### src/rtl/dnn_pkg.sv
// dnn_pkg: shared constants, binary16 field positions and helpers for the classifier layers.
// Also holds the fc2_argmax state encoding.
package dnn_pkg;
   localparam int NUM_CLASSES = 10;
   localparam int FP_W        = 16;
   localparam int FP_SIGN     = 15;
   localparam int FP_EXP_HI   = 14;
   localparam int FP_EXP_LO   = 10;
   localparam int FP_MANT_HI  = 9;
   localparam int FP_MANT_LO  = 0;
   localparam logic [FP_EXP_HI-FP_EXP_LO:0] FP16_NAN_EXP = 5'h1F;

   typedef enum logic [1:0] {
      ST_IDLE = 2'd0,
      ST_LOAD = 2'd1,
      ST_SCAN = 2'd2,
      ST_DONE = 2'd3
   } state_t;

   function automatic logic fp16_is_nan(input logic [FP_W-1:0] x);
      return (x[FP_EXP_HI:FP_EXP_LO] == FP16_NAN_EXP) && (|x[FP_MANT_HI:FP_MANT_LO]);
   endfunction

   // Maps binary16 onto an unsigned key whose integer order is the float order; both zeros share one key.
   function automatic logic [FP_W-1:0] fp16_key(input logic [FP_W-1:0] x);
      logic [FP_W-1:0] w_mag;
      w_mag = {1'b0, x[FP_SIGN-1:0]};
      if (w_mag == '0)
         return {1'b1, {(FP_W-1){1'b0}}};
      return x[FP_SIGN] ? ~x : (x | {1'b1, {(FP_W-1){1'b0}}});
   endfunction
endpackage

### src/rtl/float16_gt.sv
// float16_gt: combinational strict a > b on binary16; +0 equals -0, any NaN operand yields 0.
module float16_gt
   import dnn_pkg::*;
(
   input  logic [FP_W-1:0] i_a,
   input  logic [FP_W-1:0] i_b,
   output logic            o_gt
);
   logic w_nan;

   assign w_nan = fp16_is_nan(i_a) || fp16_is_nan(i_b);
   assign o_gt  = !w_nan && (fp16_key(i_a) > fp16_key(i_b));
endmodule

### src/rtl/fc2_argmax.sv
// fc2_argmax: latches the FC2 scores, scans them one per cycle and reports the index and value
// of the largest score, a one-hot LED vector and an error flag (FC2 overflow or NaN seen).
module fc2_argmax
   import dnn_pkg::*;
(
   input  logic                        clk,
   input  logic                        iRst_n,
   input  logic                        ena,
   input  logic [NUM_CLASSES*FP_W-1:0] scores,
   input  logic                        overflow_in,
   output logic                        done,
   output logic [3:0]                  digit,
   output logic [NUM_CLASSES-1:0]      digit_onehot,
   output logic [FP_W-1:0]             max_score,
   output logic                        error
);
   state_t                              r_state;
   state_t                              w_next;
   logic [NUM_CLASSES-1:0][FP_W-1:0]    r_scores;
   logic [3:0]                          r_idx;
   logic [3:0]                          r_best_idx;
   logic [FP_W-1:0]                     r_best;
   logic [FP_W-1:0]                     w_elem;
   logic                                w_gt;
   logic                                w_last;

   assign w_elem = r_scores[r_idx];
   assign w_last = (r_idx == 4'(NUM_CLASSES-1));

   float16_gt u_gt (
      .i_a  (w_elem),
      .i_b  (r_best),
      .o_gt (w_gt)
   );

   always_ff @(posedge clk or negedge iRst_n) begin
      if (!iRst_n)
         r_state <= ST_IDLE;
      else
         r_state <= w_next;
   end

   always_comb begin
      w_next = r_state;
      if (!ena)
         w_next = ST_IDLE;
      else if (r_state == ST_IDLE)
         w_next = ST_LOAD;
      else if (r_state == ST_LOAD)
         w_next = ST_SCAN;
      else if (r_state == ST_SCAN)
         w_next = w_last ? ST_DONE : ST_SCAN;
   end

   always_ff @(posedge clk or negedge iRst_n) begin
      if (!iRst_n) begin
         r_scores     <= '0;
         r_idx        <= '0;
         r_best_idx   <= '0;
         r_best       <= '0;
         done         <= 1'b0;
         digit        <= '0;
         digit_onehot <= '0;
         max_score    <= '0;
         error        <= 1'b0;
      end else if (!ena || r_state == ST_IDLE) begin
         done         <= 1'b0;
         digit        <= '0;
         digit_onehot <= '0;
         max_score    <= '0;
         error        <= 1'b0;
      end else begin
         case (r_state)
            ST_LOAD: begin
               r_scores   <= scores;
               error      <= overflow_in;
               r_idx      <= '0;
               r_best_idx <= '0;
               r_best     <= '0;
            end
            ST_SCAN: begin
               // NaN elements are skipped; the comparator already rejects them, this only flags them.
               if (fp16_is_nan(w_elem))
                  error <= 1'b1;
               else if (w_gt) begin
                  r_best     <= w_elem;
                  r_best_idx <= r_idx;
               end
               r_idx <= r_idx + 4'd1;
            end
            ST_DONE: begin
               done         <= 1'b1;
               digit        <= r_best_idx;
               digit_onehot <= NUM_CLASSES'(1) << r_best_idx;
               max_score    <= r_best;
            end
            default: ;
         endcase
      end
   end
endmodule

### config.mk
export PLATFORM = asap7
export DESIGN_NAME = fc2_argmax
export DESIGN_NICKNAME = d
export VERILOG_FILES = /design/src/rtl/dnn_pkg.sv /design/src/rtl/float16_gt.sv /design/src/rtl/fc2_argmax.sv
export SDC_FILE = /design/constraint.sdc
export NUM_CORES = 1
export LEC_CHECK = 0
export CORE_MARGIN = 1.2
export CORE_UTILIZATION = 30
export CORNER = BC
export DETAILED_ROUTE_END_ITERATION = 16
export DONT_BUFFER_PORTS = 1
export GPL_TIMING_DRIVEN = 0
export PLACE_DENSITY = 0.48
export SLEW_MARGIN = 10
export SYNTH_ARGS = -nofsm -noshare
export SYNTH_HDL_FRONTEND = slang
export SYNTH_SLANG_ARGS = --single-unit
### constraint.sdc
# times in ps, capacitances in fF
create_clock -name clk -period 387 [get_ports clk]
set_clock_uncertainty 20 [all_clocks]
set_input_delay 77.4 -clock clk [delete_from_list [all_inputs] [get_ports clk]]
set_output_delay 77.4 -clock clk [all_outputs]
set_load 1 [all_outputs]
Yosys cells after proc, flatten, opt, wreduce, memory -nomap -nowiden
Cells that the tools add are included. W data, S select, Z words.

Equal/unequal tests: 10. Mux-type cells: 33. Shifts and indexed selects: 1. $lt $le $gt $ge: 2. Add/subtract/negate cells: 1. Reductions and logical operators: 19. Bitwise gates (word level): 3.

Operators by type and width (number): $mux W16 (11); $bmux W16 S4 (1); $not A16 Y16 (2); $pmux W16 S2 (1); $logic_not A15 Y1 (2); $mux W10 (2); $reduce_or A10 Y1 (2); $gt A16 B16 Y1 (1); $mux W4 (4); $pmux W4 S2 (2); $eq A5 B5 Y1 const B (2); $shl A1 B4 Y10 const A (1); $mux W2 (4); $mux W1 (7); $reduce_and A2 Y1 (3); $lt A4 B5 Y1 const B (1); $add A4 B1 Y4 const B (1); $eq A2 B2 Y1 const B (2); $eq A4 B4 Y1 const B (1); $ne A4 B1 Y1 const B (1); $reduce_and A4 Y1 (1); $reduce_bool A2 Y1 (2); $logic_and A1 B1 Y1 (3); $ne A3 B1 Y1 const B (1); 9 further kinds (11).

Word-level logic and storage cells: 88. Bits in registers: 218.

Logic depth before layout (Yosys ltp)
Gate-level depths: netlist of run 1.

Depth in word-level cells: 10. Mapped depth: 18. Depth with buffers taken out: 13.

Hierarchy
A second synthesis of run 1 with hierarchy kept.

Cell total of the unflattened synthesis: 1226. Area total of the unflattened synthesis: 176.039 um^2.

By module, submodules not included: fc2_argmax (cells an instance 1085, times used 1, area each 159.039 um^2); float16_gt (cells an instance 141, times used 1, area each 17.000 um^2).

Least setup slack after synthesis of run 1
No wires, ideal clock.

Path type: reg-to-reg. Start point: reg r_idx[0]. End point: reg r_best_idx[0]. Buffers on the path: 5. Arrival: 396.6 ps. Setup time: 15.9 ps. Required time: 351.1 ps. Stages on the path, launching flop included: 17. Slack: -45.5 ps. Period minus slack after synthesis: 432.5 ps. Cells stage by stage: DFFASRHQNx1 > BUFx6f > BUFx6f > BUFx4f > OA211x2 > OR3x1 > AO32x1 > OR5x1 > OR4x1 > BUFx6f > AO21x1 > AO221x1 > OR4x1 > OA221x2 > OA21x2 > BUFx6f > OAI22x1.

Word-level cells in the longest chain between the ends: 9. Elaborated cells between the ends (all ways): 20. Classes of those cells: 1 x order compare; 3 x eq/ne; 8 x mux; 1 x bitwise; 7 x reduce/logical.

Ends and longest elaborated chain: start, declared (line fc2_argmax.sv:20) `logic [3:0] r_idx;`; start signal, assigned (line fc2_argmax.sv:89) `r_idx <= r_idx + 4'd1;`; $bmux W16 S4 (line fc2_argmax.sv:27) `assign w_elem = r_scores[r_idx];`; $mux W16 (implied by the code) (line fc2_argmax.sv:27); $logic_not A15 Y1, or another cell as far along (line dnn_pkg.sv:28) `if (w_mag == '0)`; $mux W1, or another cell as far along (line dnn_pkg.sv:28); $mux W16 / $logic_or A1 B1 Y1 (equally long branches) (line dnn_pkg.sv:30, float16_gt.sv:11); $gt A16 B16 Y1 / $logic_not A1 Y1 (equally long branches) (line float16_gt.sv:12) `assign o_gt = !w_nan && (fp16_key(i_a) > fp16_key(i_b));`; $logic_and A1 B1 Y1 (line float16_gt.sv:12); $ne A2 B1 Y1 (no line); $reduce_and A4 Y1 (no line); end signal, assigned (line fc2_argmax.sv:87) `r_best_idx <= r_idx;`; end, declared (line fc2_argmax.sv:21) `logic [3:0] r_best_idx;`.

Several ways; a longest one is shown, not always the timed one. The select of a mux whose other input is x is not followed. A chain may end at the register's enable or synchronous reset.

Worst setup path after layout of run 1
Start point: reg r_idx[1]. End point: reg r_best[10].

Word-level cells in the longest chain between the ends: 9. Elaborated cells between the ends (all ways): 20. Classes of those cells: 1 x order compare; 3 x eq/ne; 8 x mux; 1 x bitwise; 7 x reduce/logical.

Ends and longest elaborated chain: $bmux W16 S4 (*) (line fc2_argmax.sv:27); $mux W16 (implied by the code) (*) (line fc2_argmax.sv:27); $logic_not A15 Y1, or another cell as far along (line dnn_pkg.sv:28); $mux W1, or another cell as far along (line dnn_pkg.sv:28); $mux W16 / $logic_or A1 B1 Y1 (equally long branches) (line dnn_pkg.sv:30, float16_gt.sv:11); $gt A16 B16 Y1 / $logic_not A1 Y1 (equally long branches) (line float16_gt.sv:12); $logic_and A1 B1 Y1 (line float16_gt.sv:12); $ne A2 B1 Y1 (no line); $reduce_and A4 Y1 (no line); end signal, assigned (line fc2_argmax.sv:86) `r_best <= w_elem;`; end, declared (line fc2_argmax.sv:22) `logic [FP_W-1:0] r_best;`.

Mark *: on every way between the ends. The rest lies on a longest branch, timed or not. The select of a mux whose other input is x is not followed.

==> results of run 1 <==
-- critical path, cell delays in order (launching register included) --
cell and delay (ps):
DFFASRHQNx1_ASAP7_75t_R 57, BUFx3_ASAP7_75t_R 28, AND2x2_ASAP7_75t_R 28, AND2x2_ASAP7_75t_R 30, BUFx3_ASAP7_75t_R 29, AOI22x1_ASAP7_75t_R 21, AND5x1_ASAP7_75t_R 32, AND4x1_ASAP7_75t_R 39
AO211x2_ASAP7_75t_R 27, AO32x1_ASAP7_75t_R 19, AOI211x1_ASAP7_75t_R 15, OA211x2_ASAP7_75t_R 25, OA221x2_ASAP7_75t_R 26, OA21x2_ASAP7_75t_R 26, BUFx6f_ASAP7_75t_R 18, OAI22x1_ASAP7_75t_R 11
-- repair_timing --
item / 4_1_cts / 5_1_grt
pin swaps: 34 / 9
endpoints found under the hold margin: 153 / 52
hold buffers: 159 / 16
resized for setup: 44 / 1
cloned: 6 / 0
endpoints found under the setup margin: 20 / 20
setup buffers: 33 / 2
-- registers in the layout, summed over array words and instances (netlist names) --
| register | flops |
|---|---|
| digit | 4 |
| error | 1 |
| r_scores | 160 |
| max_score | 16 |
| r_best_idx | 4 |
| r_best | 16 |
| digit_onehot | 10 |
| r_state | 2 |
| r_idx | 4 |
| done | 1 |
-- kinds of logic after synthesis --
group | after synthesis | synth area share, %
and+or+nand+nor | 356 | 18.21
AOI/OAI and AO/OA | 395 | 24.91
xor gates and xnor gates | 32 | 2.954
other | 1 | 0.02518
adders and majority gates | 2 | 0.1511
DFF | 218 | 47.57
buffers and inverters | 167 | 6.177
-- through the flow --
| step | cells | util [%] | area, µm² |
|---|---|---|---|
| after CTS | 1788 | 37.06 | 211.1 |
| after detailed placement | 1564 | 33.15 | 188.9 |
| after global routing | 1808 | 37.41 | 213.1 |
| final | 1808 | 37.41 | 213.1 |
| after global placement | 1564 | 33.15 | 188.9 |
| after floorplan | 1388 | - | 183.7 |
-- power by group through the flow --
| stage | registers [mW] | logic [mW] | clock network, mW |
|---|---|---|---|
| final | 1.27 | 3.12 | 0.737 |
| after global routing | 1.28 | 3.24 | 0.775 |
| after CTS | 1.27 | 3.08 | 0.752 |
| after detailed placement | 1.28 | 2.83 | 0 |
| after global placement | 1.28 | 2.82 | 0 |
| after floorplan | 1.25 | 2.50 | 0 |
-- cell usage in the layout, fill, tap and decap left out, types with 18 or more instances in the layout --
| cell type | count |
|---|---|
| NOR2x1_ASAP7_75t_R | 138 |
| OR3x1_ASAP7_75t_R | 26 |
| XNOR2x2_ASAP7_75t_R | 27 |
| BUFx2_ASAP7_75t_R | 230 |
| AND2x2_ASAP7_75t_R | 83 |
| OAI22x1_ASAP7_75t_R | 42 |
| TIEHIx1_ASAP7_75t_R | 218 |
| DFFASRHQNx1_ASAP7_75t_R | 218 |
| BUFx3_ASAP7_75t_R | 44 |
| NAND2x1_ASAP7_75t_R | 56 |
| OA211x2_ASAP7_75t_R | 37 |
| AO32x1_ASAP7_75t_R | 24 |
| INVx1_ASAP7_75t_R | 79 |
| AOI22x1_ASAP7_75t_R | 18 |
| AO21x1_ASAP7_75t_R | 218 |
-- area by class of cell --
type,instances,area (µm²)
Clock buffer,22,5.613
Tie cell,218,9.535
Clock inverter,4,0.3937
Sequential cell,218,82.64
Multi-Input combinational cell,785,80.39
Timing Repair Buffer,218,17.36
Buffer,86,8.456
Fill cell,2857,356.5
Tap cell,176,5.132
Inverter,81,3.601
-- routing by layer --
metal | global-route usage [%] | vias to the layer above | part of all wire (%)
M6 | 0 | 0 | 0
M7 | 0 | - | 0
M4 | 2.335 | 163 | 7.0
M1 | - | 4727 | -
M5 | 2.067 | 0 | 4.2
M3 | 17.80 | 718 | 49
M2 | 19.79 | 7680 | 40
-- final timing paths --
check	slack (ps)	endpoint	depth (start not counted)
hold / removal	-1	r_best[11]$_DFFE_PN0P_	1
hold reg to reg	19	done$_DFFE_PN0P_	1
setup reg to reg	-87	r_best[10]$_DFFE_PN0P_	15
setup / recovery	-87	r_best[10]$_DFFE_PN0P_	15
min in group clk	3	r_scores[36]$_DFFE_PN0P_	2
max in group asynchronous	226	r_scores[62]$_DFFE_PN0P_	3
==> out/results.txt, run 1 <==
Via count of the first global-routing pass: 11960. The worst hold margin was -1.045 ps; the total number of vias was 13290. The synthesis-to-finish area growth came out at 22.69%.

In the final routing, the length of wire on M2 measures 2.048 mm. After synthesis, the mean cell area works out to 0.1484 µm². The analysis attributes to cell leakage a power of 106.6 nW. For the worst setup slack after placement, the log shows -95.95 ps. The cell sitting at the root of the clock tree is a BUFx8_ASAP7_75t_R. The clock power share was 14.4%; the total global-route track usage was 8.621%.

Of the synthesized area, sequential elements account for 47.57%. Once detailed placement completed, the half-perimeter wirelength came to 3.844 mm. Counting instances in the post-synthesis netlist gives the leading cell types as 218 x AO21x1_ASAP7_75t_R, 218 x DFFASRHQNx1_ASAP7_75t_R, 138 x NOR2x1_ASAP7_75t_R, 84 x AND2x2_ASAP7_75t_R, 79 x INVx1_ASAP7_75t_R. The flip-flop and latch count after synthesis came out at 218. TritonCTS built the clock tree. The measured slew at the worst slew-check pin is 308.7 ps, and the fraction of power spent switching nets is 40.09%. The logs give 0 for the total grt overflow and 302 for the initial DRC count. The clock network latency to the later pin of the worst-skew pair was 67 ps. After detailed routing, the total wire length is 5.164 mm. Detailed routing placed a total of 364 µm of wire on M4.

The share of total power dissipated in sequential elements is 24.7%. The y dimension of the die was 26.46 µm; the total net switching power was 2.054 mW. Buffers placed on the I/O ports in this run total 0. The tree built by TritonCTS fans out to 218 sinks. For the worst setup path, the data required time is 417 ps. The most used flip-flop cell after synthesis is DFFASRHQNx1_ASAP7_75t_R. Critical path class: flop to flop. The width of the die is 26.46 µm, and the final layout net count is 1787. The worst register-to-register path begins at r_idx[1]$_DFFE_PN0P_. The tools report the starting density of the core as 30.50%. For the internal power summed over all cells, the log shows 3.070 mW. The cell count after synthesis came out at 1171. The mapped netlist covers 173.7 µm².

The final reports fail on hold timing, setup timing. The portion of the clock cycle consumed by the worst path in the final layout is 122.6%, and the number of max-slew violations in the final report is 0. Setup violations remaining at the end of the flow were counted as 20.

The largest total area in the synthesized netlist belongs to DFFASRHQNx1_ASAP7_75t_R. The setup TNS was -1716 ps. The kind of end point of the critical path is a flop. The flow ran to the end, but the final reports show violations. Across the run, the number of max-cap violations was 0. Setup repair after global routing could not meet its margin everywhere. The design draws 5.124 mW. The headroom to the max-slew limit is 3.543%. The floorplan step defined a die boundary enclosing 700.3 µm². The largest fanout on the critical path was 10; the combinational group share of total power was 60.9%. For the count of unresolved DRC violations after routing, the log shows 0. The tightest min-delay check is of the primary input to async pin type. Routed via count divided by cell count: 7.350. STA classifies the critical path startpoint as a flop. The smallest clock period supported by the final layout is computed as 474.5 ps. STA puts the critical path data arrival time at 504 ps. The tools report the wire length of the first global-routing pass as 7.465 mm. The number of synthesis warnings is 1. The area share of the largest cell type after synthesis works out to 47.57%.

The number of levels in the clock H-tree came out at 1. Area of the placeable core: 569.7 µm². By area the synthesized netlist is led by DFFASRHQNx1_ASAP7_75t_R 48%, AO21x1_ASAP7_75t_R 11%, NOR2x1_ASAP7_75t_R 6.9%. For this run, asynchronously set or reset flops after synthesis account for 100.0%. Once detail routing completed, the nets flagged for antenna violations numbered 0. The number of unique standard cell types used by synthesis was 38. The number of diodes is 0, and the clock tree buffer depth is 3.

The placer's final routability congestion estimate came out at 0.5631. Buffers inserted during clock tree synthesis total 15. The fmax was 2.108 GHz. The post-route netlist has 31.56% of its cells at a drive strength greater than 1. The pre-antenna-repair detailed-routing pass consisted of 4 iterations.

The tools report the final setup slack of the worst path as -87.49 ps. IR analysis of the VDD net gives a maximum drop of 6.917 mV. For the pin count of the biggest net entering global routing, the log shows 206. The total M3 wirelength after detailed routing came out at 2.533 mm.

In this run the worst setup path begins at r_idx[1]$_DFFE_PN0P_. Dividing the detail-routed wire length by the instance count gives 2.856 µm. The tools report the top-level I/O count as 196. The hold violation count in the final report came out at 1. Row generation in the floorplan step produced 88 rows. Dividing total power by cell area gives a power density of 24040 mW/mm².

After clock tree synthesis, the clock-pin slew on the worst setup and hold paths is 14 ps.
Power figures use the tool's default switching activity.
==> inputs of run 2 (changes only) <==
==> constraint.sdc (replaced) <==
# times in ps, capacitances in fF
create_clock -name clk -period 387 [get_ports clk]
set_clock_uncertainty 20 [all_clocks]
set_input_delay 19.35 -clock clk [delete_from_list [all_inputs] [get_ports clk]]
set_output_delay 19.35 -clock clk [all_outputs]
set_load 1 [all_outputs]
==> run 2 against run 1 <==
The run still ends with hold timing, setup timing unresolved. Power up 9.7%. Setup slack worse by 3.7 ps. Via count up 18%. Combinational power up 16%. Critical path type unchanged. Largest cell class unchanged.
==> out/results.txt, run 2 (synthesis results as in run 1) <==
The starting density of the core is 30.50% (unchanged). The static leakage power is 130.7 nW (was 106.6 nW). The synthesis-to-finish area growth is 45.74% (was 22.69%).

Commonest cells after routing, fill and taps aside: 777 x BUFx2_ASAP7_75t_R, 218 x AO21x1_ASAP7_75t_R, 218 x DFFASRHQNx1_ASAP7_75t_R, 218 x TIEHIx1_ASAP7_75t_R, 138 x NOR2x1_ASAP7_75t_R (was 230 x BUFx2_ASAP7_75t_R, 218 x AO21x1_ASAP7_75t_R, 218 x DFFASRHQNx1_ASAP7_75t_R, 218 x TIEHIx1_ASAP7_75t_R, 138 x NOR2x1_ASAP7_75t_R). The most frequent standard cell in the layout excluding fill and tap cells is BUFx2_ASAP7_75t_R (unchanged). The flow ran to the end, but the final reports show violations. Number of levels in the clock H-tree: 1 (unchanged). The endpoint required time on the critical path is 415 ps (was 417 ps), and the detailed-placement wirelength estimate is 3.844 mm (unchanged).

The largest fanout on the critical path is 10 (unchanged), and the final layout net count is 2335 (was 1787). The final setup slack of the worst path is -91.14 ps (was -87.49 ps). Cell chosen for the clock root: BUFx8_ASAP7_75t_R (unchanged). The cell count of the worst hold path works out to 3.

Share of final-layout standard cells stronger than drive strength 1: 48.76% (was 31.56%). The tools report the count of placed standard cells including taps as 1564 (unchanged). The path with the worst hold slack has its endpoint at r_scores[68]$_DFFE_PN0P_. The via count of the first global-routing pass is 12780 (was 11960), and the number of non-filler instances in the completed layout is 2356 (was 1808). The delay contributed by the slowest stage of the critical path is 42 ps (was 57 ps). For the setup TNS, the log shows -1794 ps (was -1716 ps).

Critical path class: flop to flop (unchanged). The worst hold margin came out at -43.27 ps (was -1.045 ps). The logs give 0 (unchanged) for the final antenna-violating net count and 4 (unchanged) for the detailed-routing iteration count for the pre-antenna-repair pass. The run gives 15 (unchanged) as the number of buffers inserted during clock tree synthesis. The measured slew at the worst slew-check pin was 234.6 ps (was 308.7 ps). The power density normalized to cell area works out to 22210 mW/mm² (was 24040 mW/mm²). The tools report the clock network latency to the later pin of the worst-skew pair as 68 ps (was 67 ps). The wire length of the first global-routing pass came out at 7.721 mm (was 7.465 mm). The clock slew seen by the registers of the worst setup and hold paths was 14 ps (about the same); the shortest period the worst path allows was 478.1 ps (was 474.5 ps).

The final routed wire length divided by cell count was 2.388 µm (was 2.856 µm); the width of the die was 26.46 µm (unchanged). The number of max-slew violations in the final report came out at 0 (unchanged). Cell Chain, Critical Path: BUFx4f, INVx3, AND2x2, BUFx6f, AOI221x1, AO32x1, OR4x1, OR4x2, BUFx6f, AO21x1, AO221x1, OR4x1, OA221x2, OA21x2, BUFx6f, OAI22x1 (was BUFx3, AND2x2, AND2x2, BUFx3, AOI22x1, AND5x1, AND4x1, AO211x2, AO32x1, AOI211x1, OA211x2, OA221x2, OA21x2, BUFx6f, OAI22x1). For the arrival time at the worst endpoint, the log shows 506 ps (was 504 ps). Initial DRC count: 266 (was 302). The worst min-delay path category is primary input to flop (was primary input to async pin). The sink count of the clock tree is 218 (unchanged), and the number of standard-cell rows in the floorplan is 88 (unchanged).

The number of diodes came out at 0 (unchanged). The headroom to the max-slew limit was 26.70% (was 3.543%). The run gives 196 (unchanged) as the top-level I/O count.

Reg-to-reg critical path endpoint: r_best[10]$_DFFE_PN0P_ (unchanged). The number of flip-flops under the largest register name is 160 (unchanged), and the total grt overflow is 0 (unchanged). Setup repair after global routing could not meet its margin everywhere. TritonCTS built the clock tree. The register name with the most flops is r_scores (unchanged).

The routed via count divided by cell count was 6.674 (was 7.350). The kind of end point of the critical path was a flop (unchanged). The tools report the startpoint of the lowest-slack register-to-register path as r_idx[2]$_DFFE_PN0P_ (was r_idx[1]$_DFFE_PN0P_). The tools report the final-layout fill cell count as 2902 (was 2857).

The clock tree buffer depth is 3 (unchanged), and the final wirelength is 5.625 mm (was 5.164 mm). The startpoint type of the worst setup path is a flop (unchanged). For the worst ir drop on vdd, the log shows 6.749 mV (was 6.917 mV). The portion of the clock cycle consumed by the worst path in the final layout is 123.6% (was 122.6%).

The cell at the slowest stage of the critical path was OR4x2_ASAP7_75t_R (was DFFASRHQNx1_ASAP7_75t_R). The count of final setup violators is 20 (unchanged). For the area of the placeable core, the log shows 569.7 µm² (unchanged).

The most prevalent standard cell on the critical path is BUFx6f_ASAP7_75t_R. Failing checks: hold timing, setup timing (unchanged). The run gives 0 (unchanged) as the number of max-cap violations.

The run gives 2.091 GHz (was 2.108 GHz) as the fmax. For the placer's final routability congestion estimate, the log shows 0.5631 (unchanged). The post-layout utilization of the core is 44.44% (was 37.41%). The y dimension of the die came out at 26.46 µm (unchanged).

The worst hold path begins at scores[68]. For the overall die area, the log shows 700.3 µm² (unchanged). Top Registers: r_scores (160), max_score (16), r_best (16) (unchanged). The pin count of the biggest net entering global routing is 163 (was 206), and the total of buffers placed on input and output ports is 0 (unchanged).

The worst setup slack after placement is -95.95 ps (unchanged), and the cell depth of the worst flop-to-flop path is 16 (was 15). The total global-route track usage is 8.856% (was 8.621%), and the total number of vias is 15720 (was 13290). The run gives 0 (unchanged) as the count of unresolved DRC violations after routing. The logs give 75 (was 1) for the hold violation count in the final report and -91 ps (was -87 ps) for the register-to-register path setup slack.
[run 2: cell count changes in the layout (fill, tap and decap cells not counted), sizes merged]
cell / change
BUF: +548
[run 2: critical path: cells and delay by family, from the launching register on]
family | cells | cell delay, ps
AOI/OAI and AO/OA | 7 | 169
and+or+nand+nor | 4 | 126
buffers and inverters | 5 | 90
DFF | 1 | 41
[run 2: how the worst max path moves through the flow]
stage | cells after the start | slack (ps) | start | endpoint
floorplan | 16 | -41 | r_idx[0]$_DFFE_PN0P_ | r_best_idx[0]$_DFFE_PN0P_
global placement | 16 | -94 | r_idx[0]$_DFFE_PN0P_ | r_best[13]$_DFFE_PN0P_
detailed placement | 16 | -96 | r_idx[0]$_DFFE_PN0P_ | r_best[13]$_DFFE_PN0P_
CTS | 17 | -83 | r_idx[0]$_DFFE_PN0P_ | r_best[10]$_DFFE_PN0P_
global route | 18 | -97 | r_idx[0]$_DFFE_PN0P_ | r_best[10]$_DFFE_PN0P_
finish | 16 | -91 | r_idx[2]$_DFFE_PN0P_ | r_best[10]$_DFFE_PN0P_
[run 2: final cells by class]
class	count	area (µm²)	area share (%)
well taps	176	5.132	2.027
clock buffers	22	5.613	2.217
inverters	81	3.601	1.422
multi-input cells	785	80.39	31.75
flip-flops and latches	218	82.64	32.64
repair buffers	766	57.42	22.68
clock inverters	4	0.3937	0.1555
plain buffers	86	8.456	3.340
tie cells	218	9.535	3.766
[run 2: repair_timing]
item / 4_1_cts / 5_1_grt
setup buffers: 33 / 2
cloned: 6 / 0
hold buffers: 327 / 396
setup endpoints to repair: 20 / 20
hold endpoints to repair: 436 / 163
pin swaps: 34 / 9
[run 2: where the power goes]
group          switching (mW)  internal, mW
Combinational            1.64          1.97
Sequential              0.214          1.05
Clock                   0.331         0.409
[run 2: stage by stage]
stage               cell area [µm²]  power [mW]  hold WS [ps]
CTS                           223.5       5.292        -56.54
floorplan                     183.7       3.747        -17.55
global route                  253.2       5.799        -44.91
detailed placement            188.9       4.115         1.695
global placement              188.9       4.106         1.358
finish                        253.2       5.623        -43.27
[run 2: per-layer routing]
layer | wire [µm] | part of all wire (%) | global-route usage, %
M4 | 404 | 7.2 | 2.226
M2 | 2132 | 38 | 20.21
M7 | 0 | 0 | 0
M3 | 2878 | 51 | 18.55
M5 | 209 | 3.7 | 2.079
M6 | 0 | 0 | 0
==> inputs of run 3 (changes only) <==
CORE_MARGIN = 1   (was 1.2)
==> run 3 against run 2 <==
The flow still finishes with violations (hold timing, setup timing). Setup slack gained 1.9 ps. Sequential power is essentially flat. Count of clock-buffer cells in the layout shrank 2. Sequential share of layout area grew 0.49 points. First-iteration DRC count grew 47%.
==> out/results.txt, run 3 (synthesis results as in run 1) <==
The flow ran to the end, but the final reports show violations. Failing checks: hold timing, setup timing (unchanged). Reg-to-reg critical path endpoint: r_best[10]$_DFFE_PN0P_ (unchanged). The final instance area came out at 249.4 µm² (was 253.2 µm²). The detailed-routing iteration count for the pre-antenna-repair pass was 4 (unchanged). Cell Chain, Critical Path: BUFx4f, INVx3, AND2x2, BUFx6f, AOI221x1, AO32x1, OR4x1, OR4x2, BUFx6f, AO21x1, OR4x1, OR4x1, OA221x2, OA21x2, BUFx6f, OAI22x1 (was BUFx4f, INVx3, AND2x2, BUFx6f, AOI221x1, AO32x1, OR4x1, OR4x2, BUFx6f, AO21x1, AO221x1, OR4x1, OA221x2, OA21x2, BUFx6f, OAI22x1). Commonest cells after routing, fill and taps aside: 772 x BUFx2_ASAP7_75t_R, 218 x AO21x1_ASAP7_75t_R, 218 x DFFASRHQNx1_ASAP7_75t_R, 218 x TIEHIx1_ASAP7_75t_R, 138 x NOR2x1_ASAP7_75t_R (was 777 x BUFx2_ASAP7_75t_R, 218 x AO21x1_ASAP7_75t_R, 218 x DFFASRHQNx1_ASAP7_75t_R, 218 x TIEHIx1_ASAP7_75t_R, 138 x NOR2x1_ASAP7_75t_R). The cell at the slowest stage of the critical path is OR4x2_ASAP7_75t_R (unchanged). The delay contributed by the slowest stage of the critical path was 43 ps (was 42 ps); the number of flip-flops under the largest register name was 160 (unchanged).

The final-layout fill cell count came out at 2811 (was 2902). The critical path class is flop to flop (unchanged). The run gives 571.0 µm² (was 569.7 µm²) as the area of the placeable core.

The initial DRC count is 390 (was 266), and the number of non-filler instances in the completed layout is 2323 (was 2356). The tools report the hold-critical path endpoint as r_scores[88]$_DFFE_PN0P_ (was r_scores[68]$_DFFE_PN0P_). Starting density of the core: 30.43% (was 30.50%). The detailed-placement wirelength estimate was 3.808 mm (was 3.844 mm). The run gives 503 ps (was 506 ps) as the arrival time at the worst endpoint. The total power was 5.479 mW (was 5.623 mW); the clock slew seen by the registers of the worst setup and hold paths was 14 ps (about the same). Total grt overflow: 0 (unchanged). For the total global-route track usage, the log shows 9.072% (was 8.856%).

The worst ir drop on vdd is 7.038 mV (was 6.749 mV), and the total of buffers placed on input and output ports is 0 (unchanged). The startpoint type of the worst setup path is a flop (unchanged). Worst min-delay path category: primary input to flop (unchanged). The placer's final routability congestion estimate came out at 0.5808 (was 0.5631). The tools report the origin of the worst min-delay path as scores[88] (was scores[68]). Register-to-register path setup slack: -89 ps (was -91 ps). The wire length of the first global-routing pass was 7.635 mm (was 7.721 mm); the cell count of the worst hold path was 3 (unchanged).

Setup repair after global routing could not meet its margin everywhere. The largest fanout on the critical path is 10 (unchanged), and the number of diodes is 0 (unchanged). The measured slew at the worst slew-check pin is 229.7 ps (was 234.6 ps). The number of standard-cell rows in the floorplan is 88 (unchanged). Clock tree buffer depth: 3 (unchanged).

For the sink count of the clock tree, the log shows 218 (unchanged). The endpoint required time on the critical path came out at 414 ps (was 415 ps). The fmax came out at 2.100 GHz (was 2.091 GHz). The number of levels in the clock H-tree is 1 (unchanged).

The kind of end point of the critical path was a flop (unchanged). The power density normalized to cell area is 21970 mW/mm² (was 22210 mW/mm²), and the worst setup slack after placement is -95.08 ps (was -95.95 ps). The register name with the most flops is r_scores (unchanged). The final setup slack of the worst path was -89.24 ps (was -91.14 ps); the pin count of the biggest net entering global routing was 176 (was 163). The logs give 0 (unchanged) for the count of unresolved DRC violations after routing and 15 (unchanged) for the number of buffers inserted during clock tree synthesis. The worst hold margin is -42.35 ps (was -43.27 ps). The tools report the clock network latency to the later pin of the worst-skew pair as 67 ps (was 68 ps). Portion of the clock cycle consumed by the worst path in the final layout: 123.1% (was 123.6%).

The static leakage power came out at 126.4 nW (was 130.7 nW). The total cell area at the placement stage was 188.9 µm² (unchanged); the final wirelength was 5.542 mm (was 5.625 mm). For the setup TNS, the log shows -1751 ps (was -1794 ps).

The shortest period the worst path allows works out to 476.2 ps (was 478.1 ps). The via count of the first global-routing pass is 12820 (was 12780). The run gives 28.21% (was 26.70%) as the headroom to the max-slew limit. Top Registers: r_scores (160), max_score (16), r_best (16) (unchanged).

The number of max-cap violations is 0 (unchanged). The cell depth of the worst flop-to-flop path was 16 (unchanged); the final antenna-violating net count was 0 (unchanged). Share of final-layout standard cells stronger than drive strength 1: 47.97% (was 48.76%). The tools report the count of placed standard cells including taps as 1564 (unchanged). The run gives 96 (was 75) as the hold violation count in the final report. The cell chosen for the clock root is BUFx8_ASAP7_75t_R (unchanged). The number of max-slew violations in the final report was 0 (unchanged); the synthesis-to-finish area growth was 43.59% (was 45.74%). The count of final setup violators is 20 (unchanged). The tools report the startpoint of the lowest-slack register-to-register path as r_idx[2]$_DFFE_PN0P_ (unchanged). TritonCTS built the clock tree. The overall die area was 679.3 µm² (was 700.3 µm²).

The most frequent standard cell in the layout excluding fill and tap cells is BUFx2_ASAP7_75t_R (unchanged). The top-level I/O count is 196 (unchanged), and the final routed wire length divided by cell count is 2.386 µm (was 2.388 µm). The routed via count divided by cell count works out to 6.693 (was 6.674). The post-layout utilization of the core came out at 43.69% (was 44.44%). The final layout net count came out at 2304 (was 2335). The width of the die is 26.06 µm (was 26.46 µm), and the y dimension of the die is 26.06 µm (was 26.46 µm). The total number of vias was 15550 (was 15720).
[run 3: critical path: cells and delay by family, from the launching register on]
family / cells / cell delay (ps)
AND/OR/NAND/NOR: 5 / 155
AO/OA/AOI/OAI: 6 / 137
buffers and inverters: 5 / 89
flip-flops: 1 / 41
[run 3: worst max path at each step]
stage,end,slack (ps),from,cells past startpoint
after global routing,r_best[9]$_DFFE_PN0P_,-99,r_idx[0]$_DFFE_PN0P_,19
after global placement,r_best[13]$_DFFE_PN0P_,-96,r_idx[0]$_DFFE_PN0P_,16
after CTS,r_best[9]$_DFFE_PN0P_,-83,r_idx[0]$_DFFE_PN0P_,16
after floorplan,r_best_idx[0]$_DFFE_PN0P_,-41,r_idx[0]$_DFFE_PN0P_,16
after detailed placement,r_best[10]$_DFFE_PN0P_,-95,r_idx[0]$_DFFE_PN0P_,16
final,r_best[10]$_DFFE_PN0P_,-89,r_idx[2]$_DFFE_PN0P_,16
[run 3: per-layer routing]
| layer | wire length [µm] | GRT usage, % | up-vias |
|---|---|---|---|
| M1 | - | - | 5759 |
| M2 | 2096 | 20.56 | 8737 |
| M3 | 2809 | 19.06 | 893 |
| M4 | 419 | 2.333 | 159 |
| M5 | 217 | 2.155 | 0 |
| M6 | 0 | 0 | 0 |
| M7 | 0 | 0 | - |
[run 3: final cells by class]
type	instances	area (µm²)	area share (%)
Inverter	81	3.601	1.444
Multi-Input combinational cell	785	80.34	32.21
Tie cell	218	9.535	3.823
Clock inverter	4	0.6707	0.2689
Sequential cell	218	82.64	33.13
Tap cell	176	5.132	2.057
Clock buffer	20	4.943	1.981
Timing Repair Buffer	735	54.51	21.85
Buffer	86	8.077	3.238
[run 3: where the power goes]
group / total [mW] / switching (mW) / leakage (nW) / internal [mW]
Sequential: 1.27 / 0.214 / 24.2 / 1.05
Combinational: 3.52 / 1.62 / 97.0 / 1.90
Clock: 0.697 / 0.336 / 5.24 / 0.362
Total: 5.48 / 2.17 / 126 / 3.31
[run 3: repair_timing]
action	in CTS	in global routing
setup buffers	17	3
hold buffers	322	390
endpoints found under the setup margin	20	20
cloned	1	0
pin swaps	15	8
endpoints found under the hold margin	436	182
